This design was run with modified .lib files in place of the original ASAP7 PDK's. Gate delays, capacitances and power were changed (see the excerpt below), so these are not the results of the original ASAP7. The PDK's .lef, .gds and wire RC files are unchanged.

## src/rtl/lcd1602_pkg.sv

```systemverilog
// Shared types and HD44780 command constants for the LCD1602 character driver.
package lcd1602_pkg;

    typedef enum logic [2:0] {
        StPwrWait,
        StInit,
        StSetL1,
        StWrL1,
        StSetL2,
        StWrL2
    } lcd_state_e;

    // Each byte write is split into three tick-long phases.
    typedef enum logic [1:0] {
        PhSetup,
        PhEnHi,
        PhEnLo
    } lcd_phase_e;

    localparam logic [7:0] CMD_FUNC_SET = 8'h38;
    localparam logic [7:0] CMD_DISP_ON  = 8'h0C;
    localparam logic [7:0] CMD_ENTRY    = 8'h06;
    localparam logic [7:0] CMD_CLEAR    = 8'h01;
    localparam logic [7:0] CMD_LINE1    = 8'h80;
    localparam logic [7:0] CMD_LINE2    = 8'hC0;
    localparam logic [7:0] CHAR_SPACE   = 8'h20;

    function automatic logic [7:0] init_cmd(input logic [1:0] step);
        logic [7:0] cmd;
        case (step)
            2'd0:    cmd = CMD_FUNC_SET;
            2'd1:    cmd = CMD_DISP_ON;
            2'd2:    cmd = CMD_ENTRY;
            default: cmd = CMD_CLEAR;
        endcase
        return cmd;
    endfunction

endpackage

```

## src/rtl/lcd_tick_gen.sv

```systemverilog
// Free-running divider producing a one-clk tick every TICK_DIV clocks.
module lcd_tick_gen #(
    parameter int unsigned TICK_DIV = 50000
) (
    input  logic clk,
    input  logic rst_n,
    output logic tick
);

    localparam int unsigned CntW = $clog2(TICK_DIV);

    logic [CntW-1:0] cnt_q;

    // First tick lands exactly TICK_DIV clocks after reset release.
    assign tick = (cnt_q == CntW'(TICK_DIV - 1));

    always_ff @(posedge clk or negedge rst_n) begin
        if (!rst_n) begin
            cnt_q <= '0;
        end else if (tick) begin
            cnt_q <= '0;
        end else begin
            cnt_q <= cnt_q + 1'b1;
        end
    end

endmodule

```

## src/rtl/lcd1602_driver.sv

```systemverilog
// HD44780 8-bit write-only driver: power wait, init, then refreshes a 2x16 frame forever.
module lcd1602_driver
    import lcd1602_pkg::*;
#(
    parameter int unsigned TICK_DIV    = 50000,
    parameter int unsigned POWER_TICKS = 20
) (
    input  logic         clk,
    input  logic         rst_n,
    input  logic [255:0] dis_data,
    output logic         lcd_rs,
    output logic         lcd_rw,
    output logic         lcd_en,
    output logic [7:0]   lcd_data,
    output logic         init_done,
    output logic         frame_done
);

    localparam int unsigned WaitW = (POWER_TICKS > 1) ? $clog2(POWER_TICKS) : 1;

    logic tick;

    lcd_tick_gen #(
        .TICK_DIV (TICK_DIV)
    ) u_tick_gen (
        .clk   (clk),
        .rst_n (rst_n),
        .tick  (tick)
    );

    lcd_state_e   state_q, state_d;
    lcd_phase_e   phase_q, phase_d;
    logic [WaitW-1:0] wait_q, wait_d;
    logic [3:0]   idx_q, idx_d;
    logic [255:0] shadow_q, shadow_d;
    logic         rs_q, rs_d;
    logic         en_q, en_d;
    logic [7:0]   data_q, data_d;
    logic         init_done_q, init_done_d;
    logic         frame_done_q, frame_done_d;
    logic [7:0]   byte_sel;

    // Byte to present in the setup phase of the current write.
    always_comb begin
        byte_sel = 8'h00;
        case (state_q)
            StInit:  byte_sel = init_cmd(idx_q[1:0]);
            StSetL1: byte_sel = CMD_LINE1;
            StWrL1:  byte_sel = shadow_q[{1'b0, idx_q, 3'b000} +: 8];
            StSetL2: byte_sel = CMD_LINE2;
            StWrL2:  byte_sel = shadow_q[{1'b1, idx_q, 3'b000} +: 8];
            default: byte_sel = 8'h00;
        endcase
    end

    always_comb begin
        state_d      = state_q;
        phase_d      = phase_q;
        wait_d       = wait_q;
        idx_d        = idx_q;
        shadow_d     = shadow_q;
        rs_d         = rs_q;
        en_d         = en_q;
        data_d       = data_q;
        init_done_d  = init_done_q;
        frame_done_d = 1'b0;

        if (tick) begin
            if (state_q == StPwrWait) begin
                if (wait_q == WaitW'(POWER_TICKS - 1)) begin
                    wait_d  = '0;
                    state_d = StInit;
                end else begin
                    wait_d = wait_q + 1'b1;
                end
            end else begin
                case (phase_q)
                    PhSetup: begin
                        en_d    = 1'b0;
                        rs_d    = (state_q == StWrL1) || (state_q == StWrL2);
                        data_d  = byte_sel;
                        phase_d = PhEnHi;
                        // Snapshot the frame so a mid-frame update never tears the display.
                        if (state_q == StSetL1) begin
                            shadow_d = dis_data;
                        end
                    end
                    PhEnHi: begin
                        en_d    = 1'b1;
                        phase_d = PhEnLo;
                    end
                    PhEnLo: begin
                        en_d    = 1'b0;
                        phase_d = PhSetup;
                        case (state_q)
                            StInit: begin
                                if (idx_q == 4'd3) begin
                                    idx_d       = 4'd0;
                                    init_done_d = 1'b1;
                                    state_d     = StSetL1;
                                end else begin
                                    idx_d = idx_q + 4'd1;
                                end
                            end
                            StSetL1: state_d = StWrL1;
                            StWrL1: begin
                                idx_d = idx_q + 4'd1;
                                if (idx_q == 4'd15) begin
                                    state_d = StSetL2;
                                end
                            end
                            StSetL2: state_d = StWrL2;
                            StWrL2: begin
                                idx_d = idx_q + 4'd1;
                                if (idx_q == 4'd15) begin
                                    state_d      = StSetL1;
                                    frame_done_d = 1'b1;
                                end
                            end
                            default: state_d = StPwrWait;
                        endcase
                    end
                    default: phase_d = PhSetup;
                endcase
            end
        end
    end

    always_ff @(posedge clk or negedge rst_n) begin
        if (!rst_n) begin
            state_q      <= StPwrWait;
            phase_q      <= PhSetup;
            wait_q       <= '0;
            idx_q        <= 4'd0;
            shadow_q     <= {32{CHAR_SPACE}};
            rs_q         <= 1'b0;
            en_q         <= 1'b0;
            data_q       <= 8'h00;
            init_done_q  <= 1'b0;
            frame_done_q <= 1'b0;
        end else begin
            state_q      <= state_d;
            phase_q      <= phase_d;
            wait_q       <= wait_d;
            idx_q        <= idx_d;
            shadow_q     <= shadow_d;
            rs_q         <= rs_d;
            en_q         <= en_d;
            data_q       <= data_d;
            init_done_q  <= init_done_d;
            frame_done_q <= frame_done_d;
        end
    end

    assign lcd_rs     = rs_q;
    assign lcd_rw     = 1'b0;
    assign lcd_en     = en_q;
    assign lcd_data   = data_q;
    assign init_done  = init_done_q;
    assign frame_done = frame_done_q;

endmodule

```

## config.mk

```make
export PLATFORM = asap7
export DESIGN_NAME = lcd1602_driver
export DESIGN_NICKNAME = d
export VERILOG_FILES = /design/src/rtl/lcd1602_pkg.sv /design/src/rtl/lcd_tick_gen.sv /design/src/rtl/lcd1602_driver.sv
export SDC_FILE = /design/constraint.sdc
export NUM_CORES = 1
export LEC_CHECK = 0
export ABC_AREA = 1
export BC_NLDM_LIB_FILES = /design/modified/asap7sc7p5t_AO_RVT_FF_nldm_211120.lib /design/modified/asap7sc7p5t_INVBUF_RVT_FF_nldm_220122.lib /design/modified/asap7sc7p5t_OA_RVT_FF_nldm_211120.lib /design/modified/asap7sc7p5t_SIMPLE_RVT_FF_nldm_211120.lib /design/modified/asap7sc7p5t_SEQ_RVT_FF_nldm_220123.lib
export BUFFER_PORTS_ARGS = -buffer_cell BUFx4_ASAP7_75t_R
export CAP_MARGIN = 20
export CORE_UTILIZATION = 45
export CORNER = BC
export DETAILED_ROUTE_END_ITERATION = 8
export PLACE_DENSITY = 0.62
export SYNTH_ARGS = -nofsm -noshare
export SYNTH_HDL_FRONTEND = slang
export SYNTH_HIERARCHICAL = 1
export SYNTH_MINIMUM_KEEP_SIZE = 0
export SYNTH_SLANG_ARGS = --single-unit
```

## constraint.sdc

```tcl
# times in ps, capacitances in fF
create_clock -name clk -period 510 [get_ports clk]
set_clock_uncertainty 10 [all_clocks]
set_input_delay 127.5 -clock clk [delete_from_list [all_inputs] [get_ports clk]]
set_output_delay 127.5 -clock clk [all_outputs]
set_load 5 [all_outputs]
```

## asap7_excerpts/config.mk

```make
# From asap7/config.mk (excerpt)
# A value set with ?= is a default, which the design's own settings replace.
export DONT_USE_CELLS          = *x1p*_ASAP7* *xp*_ASAP7*
export DONT_USE_CELLS          += SDF* ICG*
export MIN_ROUTING_LAYER       ?= M2
export MIN_CLK_ROUTING_LAYER   ?= M4
export MAX_ROUTING_LAYER       ?= M7
```

## asap7_excerpts/tech.lef

```lef
# From asap7/lef/asap7_tech_1x_201209.lef (excerpt)
LAYER M2
  TYPE ROUTING ;
  DIRECTION HORIZONTAL ;
  WIDTH 0.018 ;
  PITCH 0.045 0.036 ;
END M2
LAYER M3
  TYPE ROUTING ;
  DIRECTION VERTICAL ;
  PITCH 0.036 ;
  WIDTH 0.018 ;
END M3
LAYER M4
  TYPE ROUTING ;
  DIRECTION HORIZONTAL ;
  PITCH 0.048 ;
  WIDTH 0.024 ;
END M4
LAYER M5
  TYPE ROUTING ;
  DIRECTION VERTICAL ;
  PITCH 0.048 ;
  WIDTH 0.024 ;
END M5
LAYER M6
  TYPE ROUTING ;
  DIRECTION HORIZONTAL ;
  PITCH 0.064 ;
  WIDTH 0.032 ;
END M6
LAYER M7
  TYPE ROUTING ;
  DIRECTION VERTICAL ;
  PITCH 0.064 ;
  WIDTH 0.032 ;
  TYPE ROUTING ;
  DIRECTION VERTICAL ;
END M7
# From asap7/lef/asap7sc7p5t_28_R_1x_220121a.lef (excerpt)
SITE asap7sc7p5t
  CLASS CORE ;
  SIZE 0.054 BY 0.270 ;
END asap7sc7p5t
```

## asap7_excerpts/setRC.tcl

```tcl
# From asap7/setRC.tcl (excerpt)
# kohm/um and fF/um, for estimates until the routed wires are extracted.
set_layer_rc -layer M2 -resistance 4.62311E-02 -capacitance 1.84542E-01
set_layer_rc -layer M3 -resistance 3.63251E-02 -capacitance 1.53955E-01
set_layer_rc -layer M4 -resistance 2.03083E-02 -capacitance 1.89434E-01
set_layer_rc -layer M5 -resistance 1.93005E-02 -capacitance 1.71593E-01
set_layer_rc -layer M6 -resistance 1.18619E-02 -capacitance 1.76146E-01
set_layer_rc -layer M7 -resistance 1.25311E-02 -capacitance 1.47030E-01
set_wire_rc -signal -resistance 3.23151E-02 -capacitance 1.73323E-01
set_wire_rc -clock -resistance 5.13971E-02 -capacitance 1.44549E-01
```

## asap7_excerpts/modified/cells.lib

```liberty
/* modified .lib: these are not the original PDK's values */
/* An excerpt, not the whole library; the values are the modified ones that the flow read. Cells:
   for some kinds of gate, the type with the most total area after synthesis of run 1. Some cells of
   the worst setup path after synthesis of run 1 are included. Delay tables are given for some arcs
   of that path, cut to the rows and columns near its slews and loads. Further tables are examples,
   with their first few index points only. All files have the units and conditions of the first.
   Everything else is left out. */
/* /design/modified/asap7sc7p5t_AO_RVT_FF_nldm_211120.lib (modified) */
library (asap7sc7p5t_AO_RVT_FF_nldm_211120) {
  delay_model : table_lookup;
  capacitive_load_unit (1,ff);
  leakage_power_unit : "1pW";
  time_unit : "1ps";
  voltage_unit : "1V";
  input_threshold_pct_fall : 50;
  input_threshold_pct_rise : 50;
  nom_voltage : 0.77;
  output_threshold_pct_fall : 50;
  output_threshold_pct_rise : 50;
  slew_lower_threshold_pct_fall : 10;
  slew_lower_threshold_pct_rise : 10;
  slew_upper_threshold_pct_fall : 90;
  slew_upper_threshold_pct_rise : 90;
  lu_table_template (delay_template_7x7_x1) {
    variable_1 : input_net_transition;
    variable_2 : total_output_net_capacitance;
  }
  cell (AO21x2_ASAP7_75t_R) {
    area : 0.10206;
    leakage_power () {
      value : 147.405;
    }
    pin (Y) {
      direction : output;
      function : "(A1 * A2) + (B)";
      timing () {
        related_pin : "A1";
        timing_sense : positive_unate;
        timing_type : combinational;
        cell_rise (delay_template_7x7_x1) {
          index_1 ("5, 10");
          index_2 ("1.44, 2.88");
          values ( \
            "13.4827, 15.7607", \
            "14.3166, 16.5941" \
          );
        }
      }
    }
    pin (A1) {
      direction : input;
      capacitance : 0.576261;
      rise_capacitance : 0.576261;
      fall_capacitance : 0.570004;
    }
    pin (A2) {
      direction : input;
      capacitance : 0.591069;
      rise_capacitance : 0.590998;
      fall_capacitance : 0.591069;
    }
    pin (B) {
      direction : input;
      capacitance : 0.591304;
      rise_capacitance : 0.584613;
      fall_capacitance : 0.591304;
    }
  }
}
/* /design/modified/asap7sc7p5t_INVBUF_RVT_FF_nldm_220122.lib (modified) */
library (asap7sc7p5t_INVBUF_RVT_FF_nldm_211120) {
  lu_table_template (delay_template_7x7_x1) {
    variable_1 : input_net_transition;
    variable_2 : total_output_net_capacitance;
  }
  cell (BUFx2_ASAP7_75t_R) {
    area : 0.0729;
    leakage_power () {
      value : 120.03;
    }
    pin (Y) {
      direction : output;
      function : "A";
    }
    pin (A) {
      direction : input;
      capacitance : 0.4097;
      rise_capacitance : 0.4097;
      fall_capacitance : 0.409461;
    }
  }
  cell (BUFx3_ASAP7_75t_R) {
    area : 0.08748;
    pin (Y) {
      direction : output;
      function : "A";
      timing () {
        related_pin : "A";
        timing_sense : positive_unate;
        timing_type : combinational;
        cell_rise (delay_template_7x7_x1) {
          index_1 ("5, 10");
          index_2 ("1.44, 2.88");
          values ( \
            "9.16329, 10.4839", \
            "10.371, 11.6743" \
          );
        }
      }
    }
    pin (A) {
      direction : input;
      capacitance : 0.492394;
      rise_capacitance : 0.49229;
      fall_capacitance : 0.492394;
    }
  }
  cell (INVx1_ASAP7_75t_R) {
    area : 0.04374;
    leakage_power () {
      value : 54.7952;
    }
    pin (Y) {
      direction : output;
      function : "!A";
    }
    pin (A) {
      direction : input;
      capacitance : 0.464927;
      rise_capacitance : 0.464901;
      fall_capacitance : 0.464927;
    }
  }
  cell (INVx2_ASAP7_75t_R) {
    area : 0.05832;
    pin (Y) {
      direction : output;
      function : "!A";
      timing () {
        related_pin : "A";
        timing_sense : negative_unate;
        timing_type : combinational;
        cell_fall (delay_template_7x7_x1) {
          index_1 ("5, 10, 20, 40");
          index_2 ("1.44, 2.88");
          values ( \
            "3.22147, 4.46718", \
            "4.02401, 5.54419", \
            "5.06004, 7.08887", \
            "6.3502, 9.09202" \
          );
        }
      }
    }
    pin (A) {
      direction : input;
      capacitance : 0.897906;
      rise_capacitance : 0.897253;
      fall_capacitance : 0.897906;
    }
  }
}
/* /design/modified/asap7sc7p5t_OA_RVT_FF_nldm_211120.lib (modified) */
library (asap7sc7p5t_OA_RVT_FF_nldm_211120) {
  lu_table_template (delay_template_7x7_x1) {
    variable_1 : input_net_transition;
    variable_2 : total_output_net_capacitance;
  }
  power_lut_template (power_template_7x7_x1) {
    variable_1 : input_transition_time;
    variable_2 : total_output_net_capacitance;
  }
  cell (OA21x2_ASAP7_75t_R) {
    area : 0.10206;
    leakage_power () {
      value : 203.636;
    }
    pin (Y) {
      direction : output;
      function : "(A1 * B) + (A2 * B)";
      timing () {
        related_pin : "A2";
        timing_sense : positive_unate;
        timing_type : combinational;
        cell_rise (delay_template_7x7_x1) {
          index_1 ("5, 10");
          index_2 ("1.44, 2.88");
          values ( \
            "9.58501, 11.1848", \
            "10.4533, 12.0529" \
          );
        }
      }
      internal_power () {
        related_pin : "B";
        when : "(!A1 * A2)";
        rise_power (power_template_7x7_x1) {
          index_1 ("5, 10");
          index_2 ("1.44, 2.88");
          values ( \
            "0.183513, 0.192006", \
            "0.178526, 0.186455" \
          );
        }
      }
    }
    pin (A1) {
      direction : input;
      capacitance : 0.401932;
      rise_capacitance : 0.396578;
      fall_capacitance : 0.401932;
    }
    pin (A2) {
      direction : input;
      capacitance : 0.421519;
      rise_capacitance : 0.421519;
      fall_capacitance : 0.421474;
    }
    pin (B) {
      direction : input;
      capacitance : 0.413609;
      rise_capacitance : 0.413609;
      fall_capacitance : 0.409014;
    }
  }
}
/* /design/modified/asap7sc7p5t_SIMPLE_RVT_FF_nldm_211120.lib (modified) */
library (asap7sc7p5t_SIMPLE_RVT_FF_nldm_250407) {
  lu_table_template (delay_template_7x7) {
    variable_1 : input_net_transition;
    variable_2 : total_output_net_capacitance;
  }
  power_lut_template (power_template_7x7) {
    variable_1 : input_transition_time;
    variable_2 : total_output_net_capacitance;
  }
  cell (AND3x1_ASAP7_75t_R) {
    area : 0.08748;
    cell_leakage_power : 133.478;
    leakage_power () {
      value : 133.478;
    }
    pin (Y) {
      direction : output;
      function : "(A * B * C)";
      timing () {
        related_pin : "A";
        timing_sense : positive_unate;
        timing_type : combinational;
        cell_rise (delay_template_7x7) {
          index_1 ("5, 10");
          index_2 ("0.72, 1.44, 2.88");
          values ( \
            "12.0258, 13.9803, 17.3177", \
            "12.9845, 14.9281, 18.2604" \
          );
        }
      }
    }
    pin (A) {
      direction : input;
      capacitance : 0.653322;
      rise_capacitance : 0.652422;
      fall_capacitance : 0.653322;
    }
    pin (B) {
      direction : input;
      capacitance : 0.612447;
      rise_capacitance : 0.612447;
      fall_capacitance : 0.601276;
    }
    pin (C) {
      direction : input;
      capacitance : 0.645417;
      rise_capacitance : 0.645417;
      fall_capacitance : 0.633478;
    }
  }
  cell (NAND2x1_ASAP7_75t_R) {
    area : 0.08748;
    cell_leakage_power : 124.869;
    leakage_power () {
      value : 124.869;
    }
    pin (Y) {
      direction : output;
      function : "(!A) + (!B)";
      timing () {
        related_pin : "B";
        timing_sense : negative_unate;
        timing_type : combinational;
        cell_rise (delay_template_7x7) {
          index_1 ("5, 10, 20");
          index_2 ("1.44, 2.88");
          values ( \
            "5.48598, 8.10295", \
            "6.54482, 9.16753", \
            "8.4744, 11.3948" \
          );
        }
      }
      internal_power () {
        related_pin : "B";
        rise_power (power_template_7x7) {
          index_1 ("5, 10, 20");
          index_2 ("0.72, 1.44, 2.88");
          values ( \
            "0.189064, 0.206708, 0.222852", \
            "0.172438, 0.187746, 0.205551", \
            "0.16656, 0.175718, 0.188003" \
          );
        }
      }
    }
    pin (A) {
      direction : input;
      capacitance : 0.798445;
      rise_capacitance : 0.798445;
      fall_capacitance : 0.773529;
    }
    pin (B) {
      direction : input;
      capacitance : 0.799607;
      rise_capacitance : 0.798416;
      fall_capacitance : 0.799607;
    }
  }
  cell (NOR2x1_ASAP7_75t_R) {
    area : 0.08748;
    cell_leakage_power : 82.5712;
    leakage_power () {
      value : 82.5712;
    }
    pin (Y) {
      direction : output;
      function : "(!A * !B)";
    }
    pin (A) {
      direction : input;
      capacitance : 0.871552;
      rise_capacitance : 0.8422;
      fall_capacitance : 0.871552;
    }
    pin (B) {
      direction : input;
      capacitance : 0.883352;
      rise_capacitance : 0.883352;
      fall_capacitance : 0.881784;
    }
  }
  cell (NOR2x2_ASAP7_75t_R) {
    area : 0.1458;
    pin (Y) {
      direction : output;
      function : "(!A * !B)";
      timing () {
        related_pin : "A";
        timing_sense : negative_unate;
        timing_type : combinational;
        cell_fall (delay_template_7x7) {
          index_1 ("20, 40");
          index_2 ("1.44, 2.88, 5.76");
          values ( \
            "7.39376, 8.9838, 11.6527", \
            "9.50648, 11.5979, 15.0608" \
          );
        }
      }
    }
    pin (A) {
      direction : input;
      capacitance : 1.68665;
      rise_capacitance : 1.63102;
      fall_capacitance : 1.68665;
    }
    pin (B) {
      direction : input;
      capacitance : 1.78126;
      rise_capacitance : 1.78126;
      fall_capacitance : 1.77789;
    }
  }
  cell (OR4x1_ASAP7_75t_R) {
    area : 0.10206;
    cell_leakage_power : 78.5336;
    leakage_power () {
      value : 78.5336;
    }
    pin (Y) {
      direction : output;
      function : "(A) + (B) + (C) + (D)";
      timing () {
        related_pin : "A";
        timing_sense : positive_unate;
        timing_type : combinational;
        cell_rise (delay_template_7x7) {
          index_1 ("5, 10, 20");
          index_2 ("0.72, 1.44");
          values ( \
            "6.7463, 8.13923", \
            "7.71023, 9.10483", \
            "9.03897, 10.4614" \
          );
        }
      }
    }
    pin (A) {
      direction : input;
      capacitance : 0.584668;
      rise_capacitance : 0.584668;
      fall_capacitance : 0.583288;
    }
    pin (B) {
      direction : input;
      capacitance : 0.546144;
      rise_capacitance : 0.535908;
      fall_capacitance : 0.546144;
    }
    pin (C) {
      direction : input;
      capacitance : 0.544977;
      rise_capacitance : 0.533703;
      fall_capacitance : 0.544977;
    }
    pin (D) {
      direction : input;
      capacitance : 0.561094;
      rise_capacitance : 0.548836;
      fall_capacitance : 0.561094;
    }
  }
  cell (TIEHIx1_ASAP7_75t_R) {
    area : 0.04374;
    cell_leakage_power : 1.82483;
    leakage_power () {
      value : 1.82483;
    }
    pin (H) {
      direction : output;
      function : "1";
    }
  }
  cell (XOR2x2_ASAP7_75t_R) {
    area : 0.16038;
    cell_leakage_power : 264.97;
    leakage_power () {
      value : 264.97;
    }
    pin (Y) {
      direction : output;
      function : "(A * !B) + (!A * B)";
      timing () {
        related_pin : "A";
        timing_sense : non_unate;
        timing_type : combinational;
        cell_rise (delay_template_7x7) {
          index_1 ("5, 10");
          index_2 ("1.44, 2.88");
          values ( \
            "15.2561, 16.9635", \
            "16.2252, 17.9353" \
          );
        }
      }
    }
    pin (A) {
      direction : input;
      capacitance : 0.896243;
      rise_capacitance : 0.826847;
      fall_capacitance : 0.896243;
    }
    pin (B) {
      direction : input;
      capacitance : 0.973566;
      rise_capacitance : 0.973566;
      fall_capacitance : 0.96768;
    }
  }
}
/* /design/modified/asap7sc7p5t_SEQ_RVT_FF_nldm_220123.lib (modified) */
library (asap7sc7p5t_SEQ_RVT_FF_nldm_220123) {
  lu_table_template (delay_template_7x7) {
    variable_1 : input_net_transition;
    variable_2 : total_output_net_capacitance;
  }
  power_lut_template (passive_power_template_7x1) {
    variable_1 : input_transition_time;
  }
  cell (DFFASRHQNx1_ASAP7_75t_R) {
    area : 0.37908;
    leakage_power () {
      value : 287.913;
    }
    pin (QN) {
      direction : output;
      function : "IQN";
      timing () {
        related_pin : "CLK";
        timing_sense : non_unate;
        timing_type : rising_edge;
        cell_rise (delay_template_7x7) {
          index_1 ("5, 10, 20");
          index_2 ("2.88, 5.76");
          values ( \
            "39.8226, 48.1457", \
            "41.1367, 49.4581", \
            "43.4653, 51.7893" \
          );
        }
      }
    }
    pin (CLK) {
      direction : input;
      capacitance : 0.402522;
      rise_capacitance : 0.402522;
      fall_capacitance : 0.402366;
      internal_power () {
        when : "(!D * !RESETN * !SETN * !QN)";
        rise_power (passive_power_template_7x1) {
          index_1 ("5, 10, 20");
          values ( \
            "0.16725, 0.16483, 0.162486" \
          );
        }
      }
    }
    pin (D) {
      direction : input;
      capacitance : 0.498743;
      rise_capacitance : 0.498743;
      fall_capacitance : 0.496409;
    }
    pin (RESETN) {
      direction : input;
      capacitance : 0.642327;
      rise_capacitance : 0.642327;
      fall_capacitance : 0.640242;
    }
    pin (SETN) {
      direction : input;
      capacitance : 0.931568;
      rise_capacitance : 0.929688;
      fall_capacitance : 0.931568;
    }
    ff (IQN,IQNN) {
      clear : "!SETN";
      clocked_on : "CLK";
      next_state : "!D";
      preset : "!RESETN";
    }
  }
}
```

The following results are with the modified .lib, not the original.
Word-level counts from Yosys, hierarchy flattened
Cells that the tools add are included.
{"block": "op_classes", "add_sub_neg": 3, "n_mul": 0, "n_div": 0, "order_cmp": 0, "eq_ne": 17, "shifts": 2, "mux": 20, "n_bitwise": 1, "n_reduce_logical": 17}
{"operator": "256-bit by 8-bit indexed part select with 8-bit output", "n": 1}
{"operator": "256-bit by 9-bit indexed part select with 8-bit output", "n": 1}
{"operator": "8-bit case mux with 5 select lines", "n": 1}
{"operator": "3-bit 2-to-1 mux", "n": 6}
{"operator": "6-bit case mux with 3 select lines", "n": 1}
{"operator": "16-bit by 1-bit adder with 16-bit output, second input constant", "n": 1}
{"operator": "16-bit equality test, second input constant", "n": 1}
{"operator": "16-bit 2-to-1 mux", "n": 1}
{"operator": "3-bit case mux with 5 select lines", "n": 1}
{"operator": "4-bit case mux with 2 select lines", "n": 1}
{"operator": "4-bit AND reduction", "n": 2}
{"operator": "3-bit by 2-bit equality test with 1-bit output, second input constant", "n": 2}
{"operator": "3-bit equality test, second input constant", "n": 2}
{"operator": "3-bit by 2-bit != test with 1-bit output, second input constant", "n": 2}
{"operator": "3-bit AND reduction", "n": 2}
{"operator": "6-bit AND reduction", "n": 1}
{"operator": "2-bit nonzero test", "n": 3}
{"operator": "5-bit by 1-bit adder with 5-bit output, second input constant", "n": 1}
{"operator": "5-bit equality test, second input constant", "n": 1}
{"operator": "1-bit 2-to-1 mux", "n": 5}
{"operator": "5-bit 2-to-1 mux", "n": 1}
{"operator": "5-bit AND reduction", "n": 1}
{"operator": "4-bit by 1-bit adder with 4-bit output, second input constant", "n": 1}
{"operator": "2-bit by 1-bit equality test with 1-bit output, second input constant", "n": 2}
{"operator": "other kinds (15)", "n": 19}
{"block": "totals", "reg_bits": 298, "latchBits": 0, "ram_bits": 0, "mem_bits_ro": 0, "inputBits": 258, "out_inout_bits": 13, "word_cells": 71, "memories": 0}

Longest topological paths before layout
Gate-level depths: netlist of run 1.
{"block": "depth", "depth_word": 6, "depth_mapped": 18, "mapped_depth_nobuf": 15}

By module
Netlist of run 1, hierarchy kept.
{"mod": "lcd1602_driver", "instances": 1, "cells_each": 1820, "area_per_inst_um2": 246.679, "seq_area_each_um2": 106.901}
{"mod": "lcd_tick_gen", "instances": 1, "cells_each": 125, "area_per_inst_um2": 17.788, "seq_area_each_um2": 6.065}

Least setup slack after synthesis of run 1
Ideal clock, no wire load.
{"block": "synth_path", "kind": "register to register", "start": "register u_tick_gen.cnt_q[3]", "end": "register shadow_q[184]", "setup_ps": 12.4, "t_arrival_ps": 177.7, "required_ps": 487.6, "setup_slack_ps": 309.9, "path_stages_with_launch": 17, "n_path_buf": 5, "synth_period_minus_slack_ps": 200.1, "cell_sequence": "DFFASRHQNx1 -> NOR2x2 -> NAND2x1 -> NOR2x1 -> NAND2x2 -> INVx2 -> BUFx3 -> NAND2x1 -> INVx1 -> NAND2x2 -> NOR2x2 -> NAND2x2 -> BUFx6f -> BUFx6f -> BUFx4f -> OA21x2 -> BUFx3"}
{"block": "synth_via", "elab_chain_len": 2}
{"item": "from (decl)", "line_no": "lcd_tick_gen.sv:12", "rtl": "logic [CntW-1:0] cnt_q;"}
{"item": "from (signal assigned)", "line_no": "lcd_tick_gen.sv:23", "rtl": "cnt_q <= cnt_q + 1'b1;"}
{"item": "16-bit equality test", "line_no": "lcd_tick_gen.sv:15", "rtl": "assign tick = (cnt_q == CntW'(TICK_DIV - 1));"}
{"item": "named net tick", "line_no": "lcd1602_driver.sv:21", "rtl": "logic tick;"}
{"item": "4-bit AND reduction (no line)"}
{"item": "to (signal assigned)", "line_no": "lcd1602_driver.sv:135", "rtl": "shadow_q <= {32{CHAR_SPACE}};"}
{"item": "to (signal assigned)", "line_no": "lcd1602_driver.sv:146", "rtl": "shadow_q <= shadow_d;"}
{"item": "to (decl)", "line_no": "lcd1602_driver.sv:35", "rtl": "logic [255:0] shadow_q, shadow_d;"}
The timed path passes the listed nets, and every way through them passes these cells.
A chain may end at the register's enable or synchronous reset.

Final worst setup path of run 1
{"block": "layout_path", "start": "register u_tick_gen.cnt_q[11]", "end": "register shadow_q[183]"}
Same word-level chain as after synthesis.

Use of the excerpt's cells after synthesis of run 1
{"cell_type": "DFFASRHQNx1", "n": 298, "area_um2": 112.966}
{"cell_type": "NAND2x1", "n": 305, "area_um2": 26.681}
{"cell_type": "OA21x2", "n": 228, "area_um2": 23.270}
{"cell_type": "NOR2x1", "n": 259, "area_um2": 22.657}
{"cell_type": "BUFx2", "n": 251, "area_um2": 18.298}
{"cell_type": "BUFx3", "n": 72, "area_um2": 6.299}
{"cell_type": "INVx1", "n": 114, "area_um2": 4.986}
{"cell_type": "AND3x1", "n": 47, "area_um2": 4.112}
{"cell_type": "AO21x2", "n": 40, "area_um2": 4.082}
{"cell_type": "XOR2x2", "n": 12, "area_um2": 1.925}
{"cell_type": "NOR2x2", "n": 12, "area_um2": 1.750}
{"cell_type": "INVx2", "n": 9, "area_um2": 0.525}
{"cell_type": "OR4x1", "n": 2, "area_um2": 0.204}
{"cell_type": "TIEHIx1", "n": 2, "area_um2": 0.087}
{"cell_type": "other types (21)", "n": 294, "area_um2": 36.625}
{"cell_type": "total", "n": 1945, "area_um2": 264.467}

Worst setup path after synthesis of run 1, arc by arc
Ideal clock, no wire load.
{"block": "synth_launch", "kind": "register to register", "launch_clock_arrival_ps": 0.0}
{"cell_type": "DFFASRHQNx1", "arc": "CLK->QN", "edges": "rise->rise", "input_transition_ps": 0.0, "load_fF": 4.85, "arc_delay_ps": 44.2}
{"cell_type": "NOR2x2", "arc": "A->Y", "edges": "rise->fall", "input_transition_ps": 33.2, "load_fF": 2.82, "arc_delay_ps": 10.6}
{"cell_type": "NAND2x1", "arc": "B->Y", "edges": "fall->rise", "input_transition_ps": 11.8, "load_fF": 2.13, "arc_delay_ps": 8.2}
{"cell_type": "NOR2x1", "arc": "A->Y", "edges": "rise->fall", "input_transition_ps": 12.5, "load_fF": 1.51, "arc_delay_ps": 7.7}
{"cell_type": "NAND2x2", "arc": "A->Y", "edges": "fall->rise", "input_transition_ps": 8.9, "load_fF": 6.36, "arc_delay_ps": 10.4}
{"cell_type": "INVx2", "arc": "A->Y", "edges": "rise->fall", "input_transition_ps": 16.0, "load_fF": 0.49, "arc_delay_ps": 3.4}
{"cell_type": "BUFx3", "arc": "A->Y", "edges": "fall->fall", "input_transition_ps": 3.7, "load_fF": 3.74, "arc_delay_ps": 11.2}
{"cell_type": "NAND2x1", "arc": "B->Y", "edges": "fall->rise", "input_transition_ps": 7.5, "load_fF": 1.88, "arc_delay_ps": 6.8}
{"cell_type": "INVx1", "arc": "A->Y", "edges": "rise->fall", "input_transition_ps": 11.8, "load_fF": 1.51, "arc_delay_ps": 6.1}
{"cell_type": "NAND2x2", "arc": "A->Y", "edges": "fall->rise", "input_transition_ps": 7.4, "load_fF": 2.37, "arc_delay_ps": 6.5}
{"cell_type": "NOR2x2", "arc": "B->Y", "edges": "rise->fall", "input_transition_ps": 8.2, "load_fF": 2.60, "arc_delay_ps": 5.7}
{"cell_type": "NAND2x2", "arc": "B->Y", "edges": "fall->rise", "input_transition_ps": 8.4, "load_fF": 2.34, "arc_delay_ps": 5.8}
{"cell_type": "BUFx6f", "arc": "A->Y", "edges": "rise->rise", "input_transition_ps": 9.5, "load_fF": 5.29, "arc_delay_ps": 11.1}
{"cell_type": "BUFx6f", "arc": "A->Y", "edges": "rise->rise", "input_transition_ps": 6.9, "load_fF": 7.79, "arc_delay_ps": 11.4}
{"cell_type": "BUFx4f", "arc": "A->Y", "edges": "rise->rise", "input_transition_ps": 8.8, "load_fF": 4.22, "arc_delay_ps": 11.5}
{"cell_type": "OA21x2", "arc": "A2->Y", "edges": "rise->rise", "input_transition_ps": 7.5, "load_fF": 0.49, "arc_delay_ps": 9.0}
{"cell_type": "BUFx3", "arc": "A->Y", "edges": "rise->rise", "input_transition_ps": 3.8, "load_fF": 0.50, "arc_delay_ps": 8.0}
{"block": "synth_capture", "t_arrival_ps": 177.7, "required_ps": 487.6, "setup_slack_ps": 309.9}

The following results are with the modified .lib, not the original.
==> results.txt, run 1 <==
Status: complete, no violations
Slew headroom: 35.5%
Pre-antenna DRT Iters: 4
Synth Flop Type: DFFASRHQNx1
DR vias: 17.0k
Drt drc: 0
Post-DP HPWL: 4330 µm
Sequential share of power: 29.3%
Clock Pin Slew Worst Setup and Hold Paths: 9 ps
Core area: 581 µm²
Register-to-Register Path Depth: 13
Max-slew violation count: 0
DRT iter0 DRCs: 364
# fillers: 2970
Net Switching: 322 µW
Die area: 689 µm²
Cell depth of the worst hold path: 0
IO Pins: 271
Dpl cells: 2373
Sw Share: 39.4%
Share of post-route cells with drive strength above 1: 29.6%
Std-Cell Rows: 89
Fmax: 2990 MHz
Fin util: 50.8%
YS warnings: 33
Pin count of the biggest net entering global routing: 113
First-pass GRT wire length: 9090 µm
Antenna cells: 0
Comb pwr share: 9.8%
H-tree depth: 1
Finished Layout Cells: 2411
Internal Power: 495 µW
Worst Path Required: 535 ps
P_leak: 0.241 µW
Power per cell area: 2770 mW/mm²
Fin crit period: 334 ps
Worst vdd ir: 1.75 mV
Distinct cell type count after synthesis: 35
TritonCTS Buffers: 21
Clk sinks: 298
Unrepaired setup endpoints after global routing: no
Antenna-violating nets left: 0
Die Wd: 26.2 µm
HP Class: flop to flop
Multi-input gate area: 119 µm²
GRT overflow: 0
CTS tree: done
Starting Density: 45.5%
P&R area growth vs syn: 11.6%
Flop2flop setup slack: 176 ps
Final net count: 2479
Max-cap check violation count: 0
Synthesis-stage register bit count: 298
Die height: 26.2 µm
Final WS setup: 176 ps
Hold Buf Count CTS: 0
Crit path kind: flop to flop
Postcts setup bufs: 0
Total chip power: 818 µW
Actual slew at the worst max-slew pin: 207 ps
Worst slack at placement: 191 ps
Setup_tns: 0 ps
Overall routed net length: 6010 µm
Cell count after synthesis: 1945
Vias per cell: 7.06
Per-cell routed wire length: 2.49 µm
CP Max Fanout: 81
Final Hold Violating Endpoints: 0
Vias in the first global route: 15.1k
Final setup viols: 0
Synthesized cell area: 264 µm²
Crit path DAT: 359 ps
GPL Wtd Cong: 0.560
Asr flop ratio synth: 100%
Seq/Total Area, Yosys: 42.7%
CP Capture Type: flop
Clock share of power: 60.9%
Worst skew pair latency: 51 ps
IO Port Bufs: 269
PostCTS Resize Cnt: 0
Crit share post-route: 65.5%
Root Buffer: BUFx8
Register area: 113 µm²
Longest Clk Path Bufs: 3
Tot GR Track Use: 10.4%
Worst setup SP type: flop
Synth Area per Inst: 0.136 µm²
==> metal layers <==
metal	GRT usage (%)	wire length [µm]	vias up
M3	19.5	2780	972
M5	2.00	174	0
M6	0	0	0
M1	-	-	6208
M4	2.98	593	182
M2	26.7	2470	9657
M7	0	0	-
==> Yosys cell counts (all sizes together), types with 2 or more instances <==
library cell / number / area (µm²)
AND2: 7 / 0.612
AND3: 47 / 4.11
AO21: 50 / 4.96
BUF: 337 / 26.4
DFFASRHQN: 298 / 113
INV: 127 / 5.82
NAND2: 320 / 28.9
NAND3: 6 / 1.09
NOR2: 271 / 24.4
NOR3: 34 / 5.45
OA21: 228 / 23.3
OAI21: 181 / 21.1
OAI22: 13 / 1.90
OR4: 2 / 0.204
TIEHI: 2 / 0.0875
XOR2: 15 / 2.45
==> metrics by stage <==
| stage | hold slack [ps] | instance area [µm²] |
|---|---|---|
| floorplan | 19.9 | 277 |
| global placement | 21.3 | 286 |
| detailed placement | 21.9 | 286 |
| CTS | 21.6 | 294 |
| global route | 22.6 | 295 |
| finish | 21.3 | 295 |
==> cell families after synthesis <==
group / share of synthesized area, %
AOI/OAI and AO/OA: 19.5
xor gates and xnor gates: 0.987
buffers and inverters: 12.2
DFF: 42.7
other: 0.0496
and+or+nand+nor: 24.6
==> flip-flops by register name, indices dropped and copies added (netlist names) <==
name              flops
lcd_rs                1
wait_q                5
u_tick_gen/cnt_q     16
shadow_q            256
lcd_en                1
init_done             1
idx_q                 4
lcd_data              8
frame_done            1
phase_q               2
state_q               3
==> power groups by stage <==
stage          clock network [µW]  registers (µW)  logic [µW]
6_report                      498             240        80.3
5_1_grt                       531             239        86.6
4_1_cts                       507             240        80.8
3_5_place_dp                    0             244        80.5
3_3_place_gp                    0             244        80.5
2_1_floorplan                   0             244        16.2
==> path summary, 6_finish.rpt <==
check                                     start                  end
min                         u_tick_gen/cnt_q[0]  u_tick_gen/cnt_q[0]
max in group asynchronous                 rst_n         shadow_q[85]
min reg2reg                 u_tick_gen/cnt_q[0]  u_tick_gen/cnt_q[0]
min in group asynchronous                 rst_n         shadow_q[39]
max                        u_tick_gen/cnt_q[11]        shadow_q[183]
max reg2reg                u_tick_gen/cnt_q[11]        shadow_q[183]
==> worst max-delay path, cell delays in order, from the launching register on <==
cell and delay (ps):
DFFASRHQNx1 50, NAND2x2 10, INVx3 4, NAND2x2 5, NOR2x1 6, NAND2x2 11, INVx2 8, NAND2x1 8
INVx1 6, NAND2x2 7, NOR2x2 20, NAND2x2 62, BUFx6f 28, OA21x2 16
==> placed cells by master (no fill, tap or decap), types with 15 or more instances in the layout <==
cell type,instances
AND3x1,47
AO21x2,40
BUFx16f,22
BUFx4,269
DFFASRHQNx1,298
INVx1,113
NAND2x1,305
NAND2x2,15
NOR2x1,259
NOR3x1,34
OA21x2,228
OAI21x1,181
TIEHIx1,298
==> cell type report <==
| type | instances | share of cell area, % |
|---|---|---|
| clock inverters | 6 | 0.208 |
| well taps | 178 | 1.76 |
| tie cells | 299 | 4.43 |
| repair buffers | 294 | 10.5 |
| multi-input cells | 1180 | 40.4 |
| clock buffers | 29 | 2.41 |
| flip-flops and latches | 298 | 38.3 |
| inverters | 127 | 1.98 |
Note: power is estimated with default switching activity, not from simulation.
==> run 2: changes to the inputs <==
==> constraint.sdc (replaced) <==
# times in ps, capacitances in fF
create_clock -name clk -period 340 [get_ports clk]
set_clock_uncertainty 10 [all_clocks]
set_input_delay 85 -clock clk [delete_from_list [all_inputs] [get_ports clk]]
set_output_delay 85 -clock clk [all_outputs]
set_load 5 [all_outputs]
The following results are with the modified .lib, not the original.
==> run 2 against run 1 <==
Maximum frequency rose by 29%; core utilization barely moved; via count fell by 0.83%; sequential power rose by 50%; combinational power rose by 49%; critical endpoint is now shadow_q[228]; critical path type unchanged; wire length fell by 0.33%; setup slack got worse by 96 ps; die area did not move; register-to-register slack got worse by 96 ps; total power rose by 51%; global-route usage barely moved; first-iteration DRC count rose by 9.9%.
==> results.txt, run 2 (same netlist as run 1, synthesis figures left out) <==
Multi-input gate area: 119 µm²
IO Pins: 271
CP endpoint: shadow_q[228]
Sw Share: 39.3%
Final Hold Violating Endpoints: 0
M4 wire len: 560 µm
CTS tree: done
Crit path largest cell delay: 51 ps
Max-slew violation count: 0
HP Class: flop to flop
# fillers: 3011
Max-cap check violation count: 0
Clock share of power: 61.1%
Vias per cell: 6.98
CP Max Fanout: 54
WHS: 22.2 ps
IO Port Bufs: 269
Biggest register: shadow_q
CP Capture Type: flop
Status: complete, no violations
P_leak: 0.240 µW
Worst setup path startpoint: u_tick_gen/cnt_q[4]
CP max stage cell: DFFASRHQNx1
First-pass GRT wire length: 9090 µm
PostCTS Resize Cnt: 0
Antenna cells: 0
Slew headroom: 33.9%
Register area: 113 µm²
Worst path most repeated cell: NAND2x2
TritonCTS Buffers: 21
GRT overflow: 0
Crit path kind: flop to flop
Per-cell routed wire length: 2.48 µm
Starting Density: 45.5%
Final setup viols: 0
Die height: 26.2 µm
H-tree depth: 1
Cell depth of the worst hold path: 0
Worst setup SP type: flop
GPL Wtd Cong: 0.571
Die Wd: 26.2 µm
Core area: 581 µm²
Worst path cell trace: INVx2 > NOR2x1 > NAND2x1 > NOR2x1 > NAND2x2 > INVx2 > NAND2x1 > INVx1 > NAND2x2 > NOR2x2 > NAND2x2 > BUFx6f > AO21x2
Leading cell types in the layout, fill and taps excluded: NAND2x1, DFFASRHQNx1, TIEHIx1
Routed wl M3: 2770 µm
Setup_tns: 0 ps
Register-to-Register Path Depth: 13
Antenna-violating nets left: 0
Overall routed net length: 5990 µm
Die area: 689 µm²
Drt drc: 0
Final net count: 2483
Max reg flops: 256
Pin count of the biggest net entering global routing: 99
Hold Buf Count CTS: 0
Clk sinks: 298
Std-Cell Rows: 89
Critical R2R Capture: shadow_q[228]
Power per cell area: 4180 mW/mm²
Fin crit period: 260 ps
DRT iter0 DRCs: 400
Post-DP HPWL: 4290 µm
Worst Path Required: 366 ps
Clock Pin Slew Worst Setup and Hold Paths: 9 ps
R2r startpoint: u_tick_gen/cnt_q[4]
Flop2flop setup slack: 80 ps
Tot GR Track Use: 10.4%
Worst skew pair latency: 52 ps
Crit share post-route: 76.4%
Share of post-route cells with drive strength above 1: 29.7%
Root Buffer: BUFx8
Vias in the first global route: 15.4k
DR vias: 16.9k
Net Switching: 484 µW
Worst vdd ir: 2.44 mV
Fmax: 3850 MHz
Crit path DAT: 285 ps
Leading cell type in the layout, fill and taps excluded: NAND2x1
Comb pwr share: 9.8%
Longest Clk Path Bufs: 3
Actual slew at the worst max-slew pin: 211 ps
Postcts setup bufs: 0
P&R area growth vs syn: 11.5%
Internal Power: 748 µW
Unrepaired setup endpoints after global routing: no
M2 wire length: 2470 µm
Pre-antenna DRT Iters: 4
Sequential share of power: 29.2%
-- run 2: changes by cell type in the layout (fill, tap and decap cells not counted) --
cell and delta:
BUFx16f -4, BUFx2 -1, BUFx3 +4, BUFx4f +2, BUFx6f +4, CKINVDCx8 +1, INVx11 -1, INVx3 +3
INVx4 -1, INVx6 -1
-- run 2: worst min-delay path by stage --
| stage | end | from | slack [ps] |
|---|---|---|---|
| after floorplan | u_tick_gen/cnt_q[0] | u_tick_gen/cnt_q[0] | 20 |
| after global placement | u_tick_gen/cnt_q[0] | u_tick_gen/cnt_q[0] | 21 |
| after detailed placement | u_tick_gen/cnt_q[0] | u_tick_gen/cnt_q[0] | 22 |
| after CTS | u_tick_gen/cnt_q[0] | u_tick_gen/cnt_q[0] | 22 |
| after global routing | u_tick_gen/cnt_q[0] | u_tick_gen/cnt_q[0] | 23 |
| final | u_tick_gen/cnt_q[0] | u_tick_gen/cnt_q[0] | 22 |
-- run 2: metal layers --
layer	vias to the layer above	track usage [%]	share of wire [%]
M2	9549	26.3	41
M6	0	0	0
M7	-	0	0
M1	6218	-	-
M5	0	2.14	3.3
M3	929	19.6	46
M4	181	2.97	9.3
-- run 2: per-stage QoR --
stage	worst slack, ps	util, %	cells	power [µW]	cell area, µm²
after detailed placement	90.8	49.4	2380	486	287
after floorplan	140	-	2241	390	277
final	80.3	50.7	2417	1230	295
after global routing	69.6	50.7	2417	1290	295
after CTS	87.2	50.7	2417	1250	295
after global placement	96.6	49.4	2380	487	287
-- run 2: cell type report --
cell class | instances | area share, %
clock inverters | 7 | 0.257
tie cells | 299 | 4.43
repair buffers | 298 | 10.4
flip-flops and latches | 298 | 38.3
well taps | 178 | 1.76
inverters | 127 | 1.98
multi-input cells | 1180 | 40.4
clock buffers | 30 | 2.46
-- run 2: power by group through the flow --
stage	combinational, µW	clock (µW)	sequential (µW)
after detailed placement	120	0	366
final	120	753	359
after CTS	121	767	360
after global placement	121	0	366
after global routing	130	803	359
after floorplan	24.2	0	366
-- run 2: critical path, delay by kind of cell (launching register included) --
family	cells	cell delay, ps
and+or+nand+nor	8	88
DFF	1	51
buffers and inverters	4	50
AOI/OAI and AO/OA	1	22
